===== config.mk =====
export PLATFORM = asap7
export DESIGN_NAME = door_lock_ctrl
export DESIGN_NICKNAME = d
export VERILOG_FILES = /design/src/rtl/door_lock_ctrl.sv
export SDC_FILE = /design/constraint.sdc
export NUM_CORES = 1
export LEC_CHECK = 0
export BUFFER_PORTS_ARGS = -buffer_cell BUFx4_ASAP7_75t_R
export CAP_MARGIN = 20
export CORE_ASPECT_RATIO = 1.25
export CORE_MARGIN = 2
export CORE_UTILIZATION = 60
export CORNER = TC
export DETAILED_ROUTE_END_ITERATION = 16
export PLACE_DENSITY = 0.8
export SETUP_SLACK_MARGIN = 2.0
export SYNTH_ARGS = -nofsm -noshare
export SYNTH_HDL_FRONTEND = slang
export SYNTH_SLANG_ARGS = --single-unit

===== constraint.sdc =====
# times in ps, capacitances in fF
create_clock -name clk_in -period 540 [get_ports clk_in]
set_clock_uncertainty 5 [all_clocks]
set_input_delay 27 -clock clk_in [delete_from_list [all_inputs] [get_ports clk_in]]
set_output_delay 27 -clock clk_in [all_outputs]
set_load 5 [all_outputs]

===== src/rtl/door_lock_ctrl.sv =====
// Password-checking controller for the electronic door lock: collects keypad
// digits, compares/stores the code, drives the strike and reports state to h_lcd.
module door_lock_ctrl #(
  parameter int                  PW_LEN         = 4,
  parameter logic [4*PW_LEN-1:0] DEFAULT_PW     = 16'h1234,
  parameter int                  MAX_FAIL       = 3,
  parameter logic [27:0]         UNLOCK_CYCLES  = 28'd5000,
  parameter logic [27:0]         MSG_CYCLES     = 28'd2000,
  parameter logic [27:0]         LOCKOUT_CYCLES = 28'd30000
) (
  input  logic       clk_in,
  input  logic       rst_n,
  input  logic       key_valid,
  input  logic [3:0] key_code,
  output logic [2:0] state,
  output logic       eval,
  output logic       success,
  output logic       unlock,
  output logic [2:0] digit_cnt
);

  localparam int                PW_W       = 4 * PW_LEN;
  localparam int                FAIL_W     = $clog2(MAX_FAIL + 1);
  localparam logic [2:0]        LEN_C      = 3'(PW_LEN);
  localparam logic [FAIL_W-1:0] MAX_FAIL_C = FAIL_W'(MAX_FAIL);

  // Encoding doubles as the LCD message index, so the values are fixed.
  typedef enum logic [2:0] {
    S_IDLE    = 3'd0,
    S_ENTER   = 3'd1,
    S_CHECK   = 3'd2,
    S_OPEN    = 3'd3,
    S_FAIL    = 3'd4,
    S_LOCKOUT = 3'd5,
    S_NEW_PW  = 3'd6,
    S_SAVED   = 3'd7
  } state_t;

  state_t            r_state, w_state_nxt;
  logic [27:0]       r_timer, w_timer_nxt, w_limit;
  logic [PW_W-1:0]   r_buf, w_buf_nxt, w_buf_shift;
  logic [PW_W-1:0]   r_stored, w_stored_nxt;
  logic [2:0]        r_cnt, w_cnt_nxt;
  logic [FAIL_W-1:0] r_fail, w_fail_nxt;
  logic              r_match, w_match_nxt;
  logic              r_eval, r_success, r_unlock;
  logic              w_eval_nxt, w_success_nxt, w_unlock_nxt;
  logic              w_digit, w_clr, w_ent, w_chg, w_timed, w_expire;

  always_comb begin
    w_digit     = key_valid && (key_code <= 4'd9);
    w_clr       = key_valid && (key_code == 4'hA);
    w_ent       = key_valid && (key_code == 4'hB);
    w_chg       = key_valid && (key_code == 4'hC);
    w_buf_shift = PW_W'({r_buf, key_code});
    w_timed     = 1'b1;
    w_limit     = '0;
    case (r_state)
      S_OPEN:          w_limit = UNLOCK_CYCLES - 28'd1;
      S_FAIL, S_SAVED: w_limit = MSG_CYCLES - 28'd1;
      S_LOCKOUT:       w_limit = LOCKOUT_CYCLES - 28'd1;
      default:         w_timed = 1'b0;
    endcase
    w_expire = w_timed && (r_timer == w_limit);
  end

  always_comb begin
    w_state_nxt  = r_state;
    w_buf_nxt    = r_buf;
    w_cnt_nxt    = r_cnt;
    w_stored_nxt = r_stored;
    w_match_nxt  = r_match;
    w_fail_nxt   = r_fail;
    case (r_state)
      S_IDLE: begin
        if (w_digit) begin
          w_state_nxt = S_ENTER;
          w_buf_nxt   = PW_W'(key_code);
          w_cnt_nxt   = 3'd1;
        end
      end
      S_ENTER, S_NEW_PW: begin
        if (w_digit) begin
          if (r_cnt < LEN_C) begin
            w_buf_nxt = w_buf_shift;
            w_cnt_nxt = r_cnt + 3'd1;
          end
        end else if (w_clr) begin
          w_state_nxt = S_IDLE;
        end else if (w_ent) begin
          // The compare result is latched here because the buffer is wiped on exit.
          if (r_state == S_ENTER) begin
            if (r_cnt == LEN_C) begin
              w_match_nxt = (r_buf == r_stored);
              w_state_nxt = S_CHECK;
            end else begin
              w_state_nxt = S_FAIL;
            end
          end else if (r_cnt == LEN_C) begin
            w_stored_nxt = r_buf;
            w_state_nxt  = S_SAVED;
          end else begin
            w_state_nxt = S_IDLE;
          end
        end
        if (w_state_nxt != r_state) begin
          w_buf_nxt = '0;
          w_cnt_nxt = '0;
        end
      end
      S_CHECK: w_state_nxt = r_match ? S_OPEN : S_FAIL;
      S_OPEN: begin
        if (w_expire)   w_state_nxt = S_IDLE;
        else if (w_chg) w_state_nxt = S_NEW_PW;
      end
      S_FAIL: begin
        if (w_expire) w_state_nxt = (r_fail == MAX_FAIL_C) ? S_LOCKOUT : S_IDLE;
      end
      S_LOCKOUT: begin
        if (w_expire) begin
          w_state_nxt = S_IDLE;
          w_fail_nxt  = '0;
        end
      end
      S_SAVED: begin
        if (w_expire) w_state_nxt = S_IDLE;
      end
      default: w_state_nxt = S_IDLE;
    endcase

    if ((w_state_nxt == S_FAIL) && (r_state != S_FAIL) && (r_fail != MAX_FAIL_C))
      w_fail_nxt = r_fail + 1'b1;
    if ((r_state == S_CHECK) && r_match)
      w_fail_nxt = '0;

    w_timer_nxt   = (w_state_nxt != r_state) ? 28'd0 : r_timer + 28'd1;
    w_eval_nxt    = (w_state_nxt == S_OPEN) || (w_state_nxt == S_FAIL) ||
                    (w_state_nxt == S_SAVED);
    w_success_nxt = (w_state_nxt == S_OPEN) || (w_state_nxt == S_SAVED);
    w_unlock_nxt  = (w_state_nxt == S_OPEN);
  end

  always_ff @(posedge clk_in or negedge rst_n) begin
    if (!rst_n) begin
      r_state   <= S_IDLE;
      r_timer   <= '0;
      r_buf     <= '0;
      r_cnt     <= '0;
      r_stored  <= DEFAULT_PW;
      r_match   <= 1'b0;
      r_fail    <= '0;
      r_eval    <= 1'b0;
      r_success <= 1'b0;
      r_unlock  <= 1'b0;
    end else begin
      r_state   <= w_state_nxt;
      r_timer   <= w_timer_nxt;
      r_buf     <= w_buf_nxt;
      r_cnt     <= w_cnt_nxt;
      r_stored  <= w_stored_nxt;
      r_match   <= w_match_nxt;
      r_fail    <= w_fail_nxt;
      r_eval    <= w_eval_nxt;
      r_success <= w_success_nxt;
      r_unlock  <= w_unlock_nxt;
    end
  end

  assign state     = r_state;
  assign eval      = r_eval;
  assign success   = r_success;
  assign unlock    = r_unlock;
  assign digit_cnt = r_cnt;

endmodule


===== asap7_excerpts/config.mk =====
# From asap7/config.mk (excerpt)
# A value set with ?= is a default, which the design's own settings replace.
export DONT_USE_CELLS          = *x1p*_ASAP7* *xp*_ASAP7*
export DONT_USE_CELLS          += SDF* ICG*
export MIN_ROUTING_LAYER       ?= M2
export MIN_CLK_ROUTING_LAYER   ?= M4
export MAX_ROUTING_LAYER       ?= M7

===== asap7_excerpts/tech.lef =====
# From asap7/lef/asap7_tech_1x_201209.lef (excerpt)
LAYER M2
  TYPE ROUTING ;
  DIRECTION HORIZONTAL ;
  WIDTH 0.018 ;
  PITCH 0.045 0.036 ;
END M2
LAYER M3
  TYPE ROUTING ;
  DIRECTION VERTICAL ;
  PITCH 0.036 ;
  WIDTH 0.018 ;
END M3
LAYER M4
  TYPE ROUTING ;
  DIRECTION HORIZONTAL ;
  PITCH 0.048 ;
  WIDTH 0.024 ;
END M4
LAYER M5
  TYPE ROUTING ;
  DIRECTION VERTICAL ;
  PITCH 0.048 ;
  WIDTH 0.024 ;
END M5
LAYER M6
  TYPE ROUTING ;
  DIRECTION HORIZONTAL ;
  PITCH 0.064 ;
  WIDTH 0.032 ;
END M6
LAYER M7
  TYPE ROUTING ;
  DIRECTION VERTICAL ;
  PITCH 0.064 ;
  WIDTH 0.032 ;
  TYPE ROUTING ;
  DIRECTION VERTICAL ;
END M7
# From asap7/lef/asap7sc7p5t_28_R_1x_220121a.lef (excerpt)
SITE asap7sc7p5t
  CLASS CORE ;
  SIZE 0.054 BY 0.270 ;
END asap7sc7p5t

===== asap7_excerpts/setRC.tcl =====
# From asap7/setRC.tcl (excerpt)
# Resistance in kohm and capacitance in fF, per um of wire. Final timing uses extracted values instead.
set_layer_rc -layer M2 -resistance 4.62311E-02 -capacitance 1.84542E-01
set_layer_rc -layer M3 -resistance 3.63251E-02 -capacitance 1.53955E-01
set_layer_rc -layer M4 -resistance 2.03083E-02 -capacitance 1.89434E-01
set_layer_rc -layer M5 -resistance 1.93005E-02 -capacitance 1.71593E-01
set_layer_rc -layer M6 -resistance 1.18619E-02 -capacitance 1.76146E-01
set_layer_rc -layer M7 -resistance 1.25311E-02 -capacitance 1.47030E-01
set_wire_rc -signal -resistance 3.23151E-02 -capacitance 1.73323E-01
set_wire_rc -clock -resistance 5.13971E-02 -capacitance 1.44549E-01

===== asap7_excerpts/cells.lib =====
/* An excerpt, not the whole library; the values are those that the flow read. Cells: for some kinds
   of gate, the type with the most total area after synthesis of the first run. Some cells of the
   worst setup path after synthesis of the first run are included. Delay tables are given for some
   arcs of that path. Further tables are examples, with their first few index points only. All files
   have the units and conditions of the first. Other cells, attributes and tables are omitted. */
/* asap7/lib/NLDM/asap7sc7p5t_AO_RVT_TT_nldm_211120.lib.gz */
library (asap7sc7p5t_AO_RVT_TT_nldm_211120) {
  delay_model : table_lookup;
  capacitive_load_unit (1,ff);
  leakage_power_unit : "1pW";
  time_unit : "1ps";
  voltage_unit : "1V";
  nom_temperature : 25;
  nom_voltage : 0.7;
  operating_conditions (PVT_0P7V_25C) {
    process : 1;
    temperature : 25;
    voltage : 0.7;
  }
  cell (AOI21x1_ASAP7_75t_R) {
    area : 0.11664;
    leakage_power () {
      value : 126.959;
    }
    pin (Y) {
      direction : output;
      function : "(!A1 * !B) + (!A2 * !B)";
      max_capacitance : 23.04;
    }
    pin (A1) {
      direction : input;
      capacitance : 1.11252;
    }
    pin (A2) {
      direction : input;
      capacitance : 0.963289;
    }
    pin (B) {
      direction : input;
      capacitance : 1.13437;
    }
  }
}
/* asap7/lib/NLDM/asap7sc7p5t_SEQ_RVT_TT_nldm_220123.lib */
library (asap7sc7p5t_SEQ_RVT_TT_nldm_220123) {
  lu_table_template (delay_template_7x7) {
    variable_1 : input_net_transition;
    variable_2 : total_output_net_capacitance;
  }
  power_lut_template (passive_power_template_7x1) {
    variable_1 : input_transition_time;
  }
  cell (DFFASRHQNx1_ASAP7_75t_R) {
    area : 0.37908;
    leakage_power () {
      value : 288.555;
    }
    pin (QN) {
      direction : output;
      function : "IQN";
      max_capacitance : 46.08;
      timing () {
        related_pin : "CLK";
        timing_sense : non_unate;
        timing_type : rising_edge;
        cell_fall (delay_template_7x7) {
          index_1 ("5, 10, 20, 40, 80, 160, 320");
          index_2 ("0.72, 1.44, 2.88, 5.76, 11.52, 23.04, 46.08");
          values ( \
            "52.3163, 58.133, 67.2161, 80.6453, 102.26, 141.037, 216.121", \
            "54.0278, 59.8579, 68.9454, 82.3745, 103.994, 142.767, 217.848", \
            "57.3852, 63.2169, 72.3062, 85.7377, 107.359, 146.133, 221.215", \
            "63.0432, 68.8819, 77.9739, 91.4094, 113.046, 151.79, 226.828", \
            "71.2421, 77.1001, 86.1947, 99.6339, 121.274, 160.028, 235.072", \
            "82.509, 88.3227, 97.4044, 110.844, 132.466, 171.227, 246.26", \
            "97.6352, 103.419, 112.47, 125.896, 147.549, 186.348, 261.403" \
          );
        }
      }
    }
    pin (CLK) {
      direction : input;
      capacitance : 0.462899;
      internal_power () {
        when : "(!D * !RESETN * !SETN * !QN)";
        rise_power (passive_power_template_7x1) {
          index_1 ("5, 10, 20");
          values ( \
            "0.267014, 0.264108, 0.259228" \
          );
        }
      }
    }
    pin (D) {
      direction : input;
      capacitance : 0.561679;
    }
    pin (RESETN) {
      direction : input;
      capacitance : 0.73979;
    }
    pin (SETN) {
      direction : input;
      capacitance : 1.07945;
    }
    ff (IQN,IQNN) {
      clear : "!SETN";
      clocked_on : "CLK";
      next_state : "!D";
      preset : "!RESETN";
    }
  }
}
/* asap7/lib/NLDM/asap7sc7p5t_SIMPLE_RVT_TT_nldm_211120.lib.gz */
library (asap7sc7p5t_SIMPLE_RVT_TT_nldm_211120) {
  lu_table_template (delay_template_7x7_x1) {
    variable_1 : input_net_transition;
    variable_2 : total_output_net_capacitance;
  }
  cell (AND2x2_ASAP7_75t_R) {
    area : 0.08748;
    leakage_power () {
      value : 149.786;
    }
    pin (Y) {
      direction : output;
      function : "(A * B)";
      max_capacitance : 92.16;
    }
    pin (A) {
      direction : input;
      capacitance : 0.483326;
    }
    pin (B) {
      direction : input;
      capacitance : 0.526322;
    }
  }
  cell (AND2x4_ASAP7_75t_R) {
    area : 0.1458;
    pin (Y) {
      direction : output;
      function : "(A * B)";
      max_capacitance : 184.32;
      timing () {
        related_pin : "B";
        timing_sense : positive_unate;
        timing_type : combinational;
        cell_rise (delay_template_7x7_x1) {
          index_1 ("5, 10, 20, 40, 80, 160, 320");
          index_2 ("2.88, 5.76, 11.52, 23.04, 46.08, 92.16, 184.32");
          values ( \
            "18.6756, 22.2682, 28.5449, 40.2857, 63.2685, 109.031, 200.424", \
            "20.1789, 23.7591, 30.0405, 41.7883, 64.7817, 110.548, 201.936", \
            "23.3771, 26.9482, 33.2286, 44.9868, 67.9941, 113.772, 205.17", \
            "28.2726, 31.9331, 38.3142, 50.109, 73.11, 118.879, 210.289", \
            "34.775, 38.4717, 44.768, 56.6828, 79.77, 125.643, 216.998", \
            "43.2358, 47.1337, 53.5716, 65.3114, 88.4222, 134.665, 225.958", \
            "53.4335, 57.8262, 64.5998, 76.3532, 99.2799, 145.099, 236.736" \
          );
        }
      }
    }
    pin (A) {
      direction : input;
      capacitance : 1.02282;
    }
    pin (B) {
      direction : input;
      capacitance : 0.986417;
    }
  }
  cell (NAND2x1_ASAP7_75t_R) {
    area : 0.08748;
    leakage_power () {
      value : 91.2355;
    }
    pin (Y) {
      direction : output;
      function : "(!A) + (!B)";
      max_capacitance : 46.08;
    }
    pin (A) {
      direction : input;
      capacitance : 0.990183;
    }
    pin (B) {
      direction : input;
      capacitance : 0.990331;
    }
  }
  cell (OR5x1_ASAP7_75t_R) {
    area : 0.11664;
    pin (Y) {
      direction : output;
      function : "(A) + (B) + (C) + (D) + (E)";
      max_capacitance : 46.08;
      timing () {
        related_pin : "E";
        timing_sense : positive_unate;
        timing_type : combinational;
        cell_fall (delay_template_7x7_x1) {
          index_1 ("5, 10, 20, 40, 80, 160, 320");
          index_2 ("0.72, 1.44, 2.88, 5.76, 11.52, 23.04, 46.08");
          values ( \
            "45.4282, 49.9858, 57.2298, 69.0952, 89.6148, 127.793, 202.651", \
            "46.5301, 51.051, 58.3369, 70.1981, 90.7104, 128.885, 203.747", \
            "48.4148, 52.9409, 60.2208, 72.0801, 92.6114, 130.787, 205.631", \
            "51.6454, 56.1852, 63.4548, 75.3126, 95.836, 134.026, 208.878", \
            "56.4926, 61.1164, 68.4875, 80.4544, 101.062, 139.182, 214.048", \
            "62.7173, 67.5539, 75.1443, 87.3886, 108.389, 146.953, 221.826", \
            "71.0968, 76.2651, 84.3625, 97.1768, 118.579, 157.382, 232.573" \
          );
        }
      }
    }
    pin (A) {
      direction : input;
      capacitance : 0.516661;
    }
    pin (B) {
      direction : input;
      capacitance : 0.469667;
    }
    pin (C) {
      direction : input;
      capacitance : 0.468006;
    }
    pin (D) {
      direction : input;
      capacitance : 0.468636;
    }
    pin (E) {
      direction : input;
      capacitance : 0.505944;
    }
  }
  cell (XNOR2x2_ASAP7_75t_R) {
    area : 0.16038;
    leakage_power () {
      value : 236.537;
    }
    pin (Y) {
      direction : output;
      function : "(A * B) + (!A * !B)";
      max_capacitance : 92.16;
    }
    pin (A) {
      direction : input;
      capacitance : 0.972655;
    }
    pin (B) {
      direction : input;
      capacitance : 0.940348;
    }
  }
}

-- Use of the excerpt's cells after synthesis of the first run
- cells by type (cell ; number ; total area (um^2)):
    DFFASRHQNx1 ; 72 ; 27.294
    XNOR2x2 ; 20 ; 3.208
    AND2x2 ; 32 ; 2.799
    NAND2x1 ; 32 ; 2.799
    AOI21x1 ; 20 ; 2.333
    OR5x1 ; 9 ; 1.050
    AND2x4 ; 1 ; 0.146
    other types (25) ; 223 ; 21.870
    all cells ; 409 ; 61.498

-- Slew, load and delay along the worst setup path after synthesis of the first run
No wires, ideal clock.
- path kind: flip-flop to flip-flop
- launch clock arrival: 0.0 ps
- arcs (cell ; arc ; edge in and out ; input transition (ps) ; fanout ; load (fF) ; cell delay (ps) ; output arrival (ps)):
    DFFASRHQNx1 ; CLK->QN ; rise->fall ; 0.0 ; 5 ; 3.45 ; 68.1 ; 68.1
    OR5x1 ; E->Y ; fall->fall ; 41.8 ; 6 ; 3.90 ; 67.9 ; 136.0
    OR5x1 ; D->Y ; fall->fall ; 38.2 ; 5 ; 3.07 ; 63.7 ; 199.7
    OR5x1 ; D->Y ; fall->fall ; 33.0 ; 5 ; 3.52 ; 64.6 ; 264.3
    OR5x1 ; E->Y ; fall->fall ; 35.8 ; 6 ; 4.07 ; 67.7 ; 331.9
    OR3x1 ; B->Y ; fall->fall ; 39.3 ; 4 ; 2.60 ; 43.8 ; 375.7
    OR3x1 ; C->Y ; fall->fall ; 24.7 ; 2 ; 1.51 ; 35.9 ; 411.6
    XOR2x2 ; B->Y ; fall->rise ; 17.8 ; 1 ; 0.99 ; 35.8 ; 447.4
    AND2x4 ; B->Y ; rise->rise ; 11.0 ; 1 ; 0.56 ; 17.6 ; 465.0
- arrival: 465.0 ps
- data required time: 516.5 ps
- setup slack: 51.5 ps

==> results of run 1 <==
## sequential cells by signal (all words and copies together), names as in the netlist
name / cells
eval: 1
r_stored: 16
r_fail: 2
success: 1
r_match: 1
digit_cnt: 3
state: 3
r_timer: 28
r_buf: 16
unlock: 1
## layout make-up
| type | instances | share of cell area |
|---|---|---|
| clock inverters | 6 | 0.0116 |
| multi-input cells | 297 | 0.455 |
| inverters | 23 | 0.0143 |
| clock buffers | 10 | 0.0160 |
| tie cells | 72 | 0.0448 |
| well taps | 82 | 0.0340 |
| flip-flops and latches | 72 | 0.389 |
| repair buffers | 27 | 0.0357 |
## cell usage in the layout (no fill, tap or decap), types with 13 or more instances in the layout
| cell type | instances |
|---|---|
| NOR2x1 | 14 |
| OR3x1 | 19 |
| TIEHIx1 | 72 |
| AND3x1 | 31 |
| OAI22x1 | 13 |
| AND4x1 | 13 |
| XNOR2x2 | 20 |
| NAND2x1 | 32 |
| INVx1 | 23 |
| DFFASRHQNx1 | 72 |
| AND2x2 | 32 |
| AO21x1 | 20 |
| OR2x2 | 15 |
| AOI21x1 | 20 |
| BUFx4 | 24 |
## path summary, 6_finish.rpt
kind	end	cells after the start
setup / recovery	r_timer[27]	8
max in group asynchronous	r_stored[9]	2
hold / removal	digit_cnt[0]	2
min in group clk_in	r_buf[0]	3
setup reg to reg	r_timer[27]	8
hold reg to reg	r_stored[15]	1
## synth_stat cells (all sizes together)
cell / instances
AO32: 3
AO211: 2
AND4: 13
AO31: 3
NAND2: 32
NOR3: 1
OAI21: 9
INV: 23
AND5: 4
OR2: 15
OAI22: 13
NAND3: 1
NOR2: 14
AO21: 20
TIEHI: 1
XOR2: 5
AOI211: 2
OR3: 19
AOI21: 20
AND3: 31
OR4: 6
BUF: 16
DFFASRHQN: 72
XNOR2: 20
OA22: 1
AOI221: 2
OA21: 10
OA211: 9
OR5: 9
AND2: 33
## per-layer routing
layer  vias up  track usage  routed length (um)
M1        1567            -                   -
M2        2321        0.148                 385
M3         215        0.161                 643
M4          37       0.0178                  79
M5           0       0.0208                  30
M6           0            0                   0
M7           -            0                   0
## critical path: stages, from the launching register on
cell	delay, ps
DFFASRHQNx1	79
OR5x1	72
OR5x1	68
OR5x1	67
OR5x1	55
OR3x1	42
OR3x1	38
XOR2x2	37
AND2x4	18
## power by group through the flow
stage	clock network, uW	logic [uW]	registers (uW)
2_1_floorplan	0	247	180
3_3_place_gp	0	276	190
3_5_place_dp	0	279	191
4_1_cts	110	281	187
5_1_grt	115	293	189
6_report	108	281	187
## stage by stage
step	instance area, um^2	total power, uW	hold WS, ps
detailed placement	67.9	470	56.6
global placement	67.9	466	56.0
floorplan	64.6	427	-4.67
CTS	70.2	578	2.45
finish	70.2	576	1.85
global route	70.2	597	1.18
## kinds of logic after synthesis
group / after synthesis / share of synthesized area
XOR/XNOR: 25 / 0.0652
AND/OR/NAND/NOR: 178 / 0.267
buffers and inverters: 39 / 0.0358
flip-flops: 72 / 0.444
other: 1 / 0.000711
AO/OA/AOI/OAI: 94 / 0.187
==> flow_metrics.env, run 1 <==
export IMPL_rr_startpoint="r_timer[0]"
export IMPL_placed_cells=568
export IMPL_combPwrFrac=0.488
export IMPL_layout_min_cycle_time_ps=498
export IMPL_fill_cells=519
export IMPL_start_util=0.620
export IMPL_power_density_nw_per_um2=8200
export IMPL_p_leak_uw=0.0519
export IMPL_fmax_ghz=2.01
export IMPL_final_cells=589
export IMPL_nets=509
export IMPL_diodes=0
export IMPL_cts_tree="built"
export IMPL_post_place_ws_ps=49.0
export IMPL_crit_type="flop to flop"
export IMPL_viasPerCell=7.03
export IMPL_maxCapViolations=0
export IMPL_synth_top_area_cell="DFFASRHQNx1"
export IMPL_slew_headroom=0.448
export IMPL_worstPathArrival_ps=541
export IMPL_synth_area_top_cells="DFFASRHQNx1, XNOR2x2, AND2x2"
export IMPL_clock_latency_ps=64
export IMPL_holdBufCountCts=5
export IMPL_tightest_slew_ps=177
export IMPL_wirelength_um=1140
export IMPL_setup_ws_ps=42.2
export IMPL_critPathLaunch="r_timer[0]"
export IMPL_die_height_um=15.3
export IMPL_hold_class="input port to async pin"
export IMPL_clockPowerShare=0.188
export IMPL_endpoint_kind="flop"
export IMPL_ys_ff_latch=72
export IMPL_peakVddDrop_v=0.00343
export IMPL_fin_util=0.708
export IMPL_syn_inst=409
export IMPL_area_growth_pct=14.2
export IMPL_layout_drive_gt1_share=0.278
export IMPL_grt_pass1_vias=3913
export IMPL_path_clk_slew_ps=25
export IMPL_die_x_um=13.1
export IMPL_grt_use_total=0.0720
export IMPL_io_pins=16
export IMPL_grt_max_degree=73
export IMPL_multi_input_area_um2=32.0
export IMPL_numCtsBuffers=9
export IMPL_dieArea_um2=200
export IMPL_p_sw_uw=261
export IMPL_regToRegSetupSlack_ps=42
export IMPL_wl_per_cell_um=1.93
export IMPL_clock_sinks=72
export IMPL_cts_resized=0
export IMPL_port_buffers=15
export IMPL_clock_path_buffers=2
export IMPL_fin_tns_setup_ps=0
export IMPL_row_count=41
export IMPL_path_max_fanout=6
export IMPL_coreArea_um2=99.2
export IMPL_root_buffer="BUFx4"
export IMPL_critPathLaunchType="flop"
export IMPL_drt_iter0_drc=139
export IMPL_vias=4140
export IMPL_setup_viol=0
export IMPL_drv_slew=0
export IMPL_syn_area_per_cell_um2=0.150
export IMPL_power_internal_uw=315
export IMPL_ys_types=32
export IMPL_ys_seq_area_frac=0.444
export IMPL_cp_required_ps=583
export IMPL_routabilityCongestion=0.566
export IMPL_synth_area_um2=61.5
export IMPL_outcome="finished clean"
export IMPL_power_share_switching=0.454
export IMPL_seq_power_share=0.324
export IMPL_rsz0062_at_grt="false"
export IMPL_ys_warn_count=1
export IMPL_h_tree_depth=3
export IMPL_cts_setup_buffers=0
export IMPL_final_antenna_net_count=0
export IMPL_grt_pass1_wl_um=1880
export IMPL_grt_overflow=0
export IMPL_seq_area_um2=27.3
export IMPL_synth_top_cell_area_share=0.444
export IMPL_min_period_over_period=0.922
export IMPL_hold_violations=0
export IMPL_hpwl_um=826
export IMPL_drc=0
export IMPL_first_pass_iters=4
(Power assumes the default switching activity.)
==> inputs of run 2 (changes only) <==
--- a/config.mk
+++ b/config.mk
@@ -13,6 +13,7 @@
 export CORNER = TC
 export DETAILED_ROUTE_END_ITERATION = 16
 export PLACE_DENSITY = 0.8
+export RECOVER_POWER = 100
 export SETUP_SLACK_MARGIN = 2.0
 export SYNTH_ARGS = -nofsm -noshare
 export SYNTH_HDL_FRONTEND = slang
==> flow_metrics.env, run 2 (synthesis results as in run 1) <==
export IMPL_regToRegSetupSlack_ps=31
export IMPL_clockPowerShare=0.188
export IMPL_outcome="finished clean"
export IMPL_diodes=0
export IMPL_nets=509
export IMPL_hold_class="input port to flop"
export IMPL_routabilityCongestion=0.566
export IMPL_final_cells=589
export IMPL_critPathMaxStageDelay_ps=94
export IMPL_crit_type="flop to flop"
export IMPL_clock_latency_ps=64
export IMPL_path_max_fanout=28
export IMPL_die_height_um=15.3
export IMPL_placed_cells=568
export IMPL_rr_worst_depth=9
export IMPL_largest_register_ffs=28
export IMPL_combPwrFrac=0.487
export IMPL_port_buffers=15
export IMPL_power_uw=575
export IMPL_max_flop_register="r_timer"
export IMPL_layout_common_cells="DFFASRHQNx1, TIEHIx1, AND2x2, NAND2x1, AND3x1"
export IMPL_slew_headroom=0.00642
export IMPL_path_clk_slew_ps=26
export IMPL_power_share_switching=0.455
export IMPL_cts_tree="built"
export IMPL_wl_per_cell_um=1.94
export IMPL_drv_slew=0
export IMPL_grt_overflow=0
export IMPL_reg2reg_to="r_timer[13]"
export IMPL_root_buffer="BUFx4"
export IMPL_power_internal_uw=314
export IMPL_wl_m4_um=73
export IMPL_seq_power_share=0.325
export IMPL_fin_util=0.707
export IMPL_rr_startpoint="state[0]"
export IMPL_grt_max_degree=73
export IMPL_clock_sinks=72
export IMPL_grt_pass1_wl_um=1880
export IMPL_rsz0062_at_grt="false"
export IMPL_layout_min_cycle_time_ps=509
export IMPL_fill_cells=521
export IMPL_min_period_over_period=0.942
export IMPL_drc=0
export IMPL_grt_pass1_vias=3913
export IMPL_coreArea_um2=99.2
export IMPL_final_antenna_net_count=0
export IMPL_endpoint_kind="flop"
export IMPL_drt_iter0_drc=161
export IMPL_layout_drive_gt1_share=0.278
export IMPL_peakVddDrop_v=0.00337
export IMPL_p_sw_uw=262
export IMPL_area_growth_pct=14.1
export IMPL_viasPerCell=7.03
export IMPL_dieArea_um2=200
export IMPL_power_density_nw_per_um2=8190
export IMPL_h_tree_depth=3
export IMPL_row_count=41
export IMPL_io_pins=16
export IMPL_fmax_ghz=1.97
export IMPL_hold_end="r_buf[2]"
export IMPL_numCtsBuffers=9
export IMPL_crit_chain="INVx1 -> AND2x2 -> OR5x1 -> AO21x1 -> OR4x1 -> AO211x2 -> AOI221x1 -> BUFx2 -> AND3x1"
export IMPL_fin_tns_setup_ps=0
export IMPL_p_leak_uw=0.0518
export IMPL_cp_required_ps=581
export IMPL_setup_viol=0
export IMPL_first_pass_iters=4
export IMPL_grt_use_total=0.0720
export IMPL_m3_length_um=650
export IMPL_top_regs="r_timer (28), r_buf (16), r_stored (16)"
export IMPL_min_delay_start="key_code[2]"
export IMPL_vias=4139
export IMPL_hold_violations=0
export IMPL_clock_path_buffers=2
export IMPL_crit_slowest_cell="DFFASRHQNx1"
export IMPL_maxCapViolations=0
export IMPL_worstPathArrival_ps=550
export IMPL_whs_path_depth=3
export IMPL_critPathLaunchType="flop"
export IMPL_start_util=0.620
export IMPL_die_x_um=13.1
export IMPL_cts_resized=0
export IMPL_drt_m2_wl_um=386
export IMPL_hpwl_um=826
export IMPL_tightest_slew_ps=318
export IMPL_wirelength_um=1140
run 2: cell types whose count changed in the layout (fill, tap and decap cells not counted):
cell	before	now
BUFx3	7	5
BUFx4	24	23
BUFx2	5	8
run 2: worst max path at each step:
| stage | slack, ps | startpoint | endpoint | cells after the start |
|---|---|---|---|---|
| after floorplan | 51 | r_timer[0] | r_timer[27] | 8 |
| after global placement | 57 | r_timer[0] | r_timer[27] | 8 |
| after detailed placement | 49 | r_timer[0] | r_timer[27] | 8 |
| after CTS | 43 | r_timer[0] | r_timer[27] | 8 |
| after global routing | 23 | state[0] | r_timer[17] | 9 |
| final | 31 | state[0] | r_timer[13] | 9 |
run 2: power groups by stage:
stage / registers, uW / logic (uW) / clock network (uW)
finish: 187 / 280 / 108
global route: 189 / 292 / 115
CTS: 187 / 281 / 110
detailed placement: 191 / 279 / 0
global placement: 190 / 276 / 0
floorplan: 180 / 247 / 0
run 2: stage by stage:
stage | cell area [um^2] | hold WS [ps] | setup WS, ps
final | 70.2 | 4.88 | 31.1
after detailed placement | 67.9 | 56.6 | 49.0
after floorplan | 64.6 | -4.67 | 51.5
after global routing | 70.2 | 1.19 | 22.6
after global placement | 67.9 | 56.0 | 57.3
after CTS | 70.2 | 2.45 | 43.4
run 2: repair_timing:
action | CTS | global route
setup buffers | 0 | 0
setup endpoints to repair | 0 | 0
hold buffers | 5 | 0
hold endpoints to repair | 71 | 0
run 2: final cells by class:
class                      instances  area, um^2  share of cell area
timing repair buffer              27        2.45              0.0349
tap                               82        2.39              0.0341
sequential                        72        27.3               0.389
inverter                          23        1.01              0.0143
clock buffer                      10        1.12              0.0160
clock inverter                     6       0.816              0.0116
tie                               72        3.15              0.0449
multi-input combinational        297        32.0               0.455
run 2: routing by layer:
metal  vias to the layer above  track usage  part of all wire
M6                           0            0                 0
M4                          34       0.0178             0.064
M2                        2334        0.148              0.34
M3                         204        0.161              0.57
M7                           -            0                 0
M5                           0       0.0208             0.026
M1                        1567            -                 -
run 2: critical path, delay by kind of cell, from the launching register on:
kind,cells,cell delay [ps]
AOI/OAI and AO/OA,3,75
buffers and inverters,2,118
DFF,1,94
and+or+nand+nor,4,189
==> inputs of run 3 (changes only) <==
--- a/config.mk
+++ b/config.mk
@@ -5,10 +5,10 @@
 export SDC_FILE = /design/constraint.sdc
 export NUM_CORES = 1
 export LEC_CHECK = 0
-export BUFFER_PORTS_ARGS = -buffer_cell BUFx4_ASAP7_75t_R
+export BUFFER_PORTS_ARGS = -buffer_cell BUFx2_ASAP7_75t_R
 export CAP_MARGIN = 20
 export CORE_ASPECT_RATIO = 1.25
-export CORE_MARGIN = 2
+export CORE_MARGIN = 3
 export CORE_UTILIZATION = 60
 export CORNER = TC
 export DETAILED_ROUTE_END_ITERATION = 16
==> flow_metrics.env, run 3 (synthesis results as in run 1) <==
export IMPL_outcome="finished clean"
export IMPL_max_flop_register="r_timer"
export IMPL_worstPathArrival_ps=542
export IMPL_io_pins=16
export IMPL_first_pass_iters=3
export IMPL_path_clk_slew_ps=24
export IMPL_grt_pass1_vias=3852
export IMPL_rr_worst_depth=9
export IMPL_drt_iter0_drc=110
export IMPL_final_antenna_net_count=0
export IMPL_crit_slowest_cell="DFFASRHQNx1"
export IMPL_coreArea_um2=99.8
export IMPL_peakVddDrop_v=0.00322
export IMPL_grt_max_degree=48
export IMPL_seq_power_share=0.324
export IMPL_diodes=0
export IMPL_vias=4244
export IMPL_power_density_nw_per_um2=8110
export IMPL_nets=513
export IMPL_wirelength_um=1130
export IMPL_port_buffers=15
export IMPL_fin_tns_setup_ps=0
export IMPL_layout_drive_gt1_share=0.284
export IMPL_dieArea_um2=261
export IMPL_cts_tree="built"
export IMPL_final_cells=593
export IMPL_wl_m4_um=74
export IMPL_rsz0062_at_grt="false"
export IMPL_grt_use_total=0.0521
export IMPL_die_x_um=15.1
export IMPL_die_height_um=17.3
export IMPL_clockPowerShare=0.192
export IMPL_grt_overflow=0
export IMPL_area_growth_pct=13.9
export IMPL_drv_slew=0
export IMPL_viasPerCell=7.16
export IMPL_min_period_over_period=0.927
export IMPL_grt_pass1_wl_um=1830
export IMPL_root_buffer="BUFx4"
export IMPL_clock_latency_ps=65
export IMPL_layout_min_cycle_time_ps=501
export IMPL_wl_per_cell_um=1.90
export IMPL_layout_common_cells="DFFASRHQNx1, TIEHIx1, AND2x2, NAND2x1, AND3x1"
export IMPL_slew_headroom=0.341
export IMPL_hold_class="input port to flop"
export IMPL_hpwl_um=821
export IMPL_m3_length_um=627
export IMPL_setup_viol=0
export IMPL_routabilityCongestion=0.551
export IMPL_clock_path_buffers=2
export IMPL_whs_path_depth=3
export IMPL_maxCapViolations=0
export IMPL_power_share_switching=0.458
export IMPL_fin_hold_ws_ps=4.76
export IMPL_cts_setup_buffers=0
export IMPL_drt_m2_wl_um=396
export IMPL_top_regs="r_timer (28), r_buf (16), r_stored (16)"
export IMPL_p_leak_uw=0.0511
export IMPL_cp_required_ps=582
export IMPL_numCtsBuffers=9
export IMPL_combPwrFrac=0.484
export IMPL_h_tree_depth=3
export IMPL_row_count=41
export IMPL_placed_cells=569
export IMPL_start_util=0.616
export IMPL_fin_util=0.702
export IMPL_crit_type="flop to flop"
export IMPL_clock_sinks=72
export IMPL_p_sw_uw=260
export IMPL_power_internal_uw=308
export IMPL_crit_chain="INVx1 -> AND2x2 -> OR5x1 -> AO21x1 -> OR4x1 -> AO211x2 -> AOI221x1 -> BUFx2 -> AND3x1"
export IMPL_largest_register_ffs=28
export IMPL_power_uw=568
export IMPL_endpoint_kind="flop"
export IMPL_fmax_ghz=2.00
export IMPL_drc=0
export IMPL_path_max_fanout=28
export IMPL_critPathMaxStageDelay_ps=96
export IMPL_critPathLaunchType="flop"
export IMPL_hold_violations=0
export IMPL_tightest_slew_ps=211
[run 3: cell types whose count changed in the layout (fill, tap and decap cells not counted), sizes merged]
cell | previous run | this run
BUF | 37 | 41
[run 3: layout make-up]
class                      instances  area (um^2)
clock inverter                     6        0.831
timing repair buffer              31         2.32
fill                             521         29.8
multi-input combinational        297         32.0
tap                               82         2.39
sequential                        72         27.3
clock buffer                      10         1.12
inverter                          23         1.01
tie                               72         3.15
[run 3: stage by stage]
| step | worst slack [ps] | instance area [um^2] |
|---|---|---|
| floorplan | 51.5 | 64.6 |
| global placement | 56.9 | 67.6 |
| detailed placement | 50.1 | 67.6 |
| CTS | 47.7 | 70.1 |
| global route | 27.0 | 70.1 |
| finish | 39.3 | 70.1 |
[run 3: routing by layer]
metal | vias up | part of all wire | global-route usage
M7 | - | 0 | 0
M6 | 0 | 0 | 0
M5 | 0 | 0.025 | 0.0170
M4 | 25 | 0.066 | 0.0100
M3 | 228 | 0.56 | 0.115
M2 | 2416 | 0.35 | 0.108
M1 | 1575 | - | -
[run 3: power groups by stage]
stage	Clock [uW]	Sequential, uW	Combinational, uW
final	109	184	275
after global routing	115	186	289
after CTS	110	184	277
after detailed placement	0	188	275
after global placement	0	187	273
after floorplan	0	180	247
[run 3: path summary, 6_finish.rpt]
path / startpoint / to / slack [ps]
max: state[1] / r_timer[13] / 39
min: key_code[1] / r_buf[1] / 5
max reg2reg: state[1] / r_timer[13] / 39
min reg2reg: r_stored[15] / r_stored[15] / 56
max in group asynchronous: rst_n / r_buf[6] / 372
min in group asynchronous: rst_n / r_stored[15] / 9
[run 3: worst max-delay path: cells and delay by family (launching register included)]
family                 cells  cell delay, ps
AND/OR/NAND/NOR            4             186
flip-flops                 1              96
AO/OA/AOI/OAI              3              74
buffers and inverters      2             110
[run 3: what timing repair did]
item,4_1_cts,5_1_grt
setup endpoints to repair,0,0
resized for setup,0,0
hold endpoints to repair,24,1
hold buffers,7,1
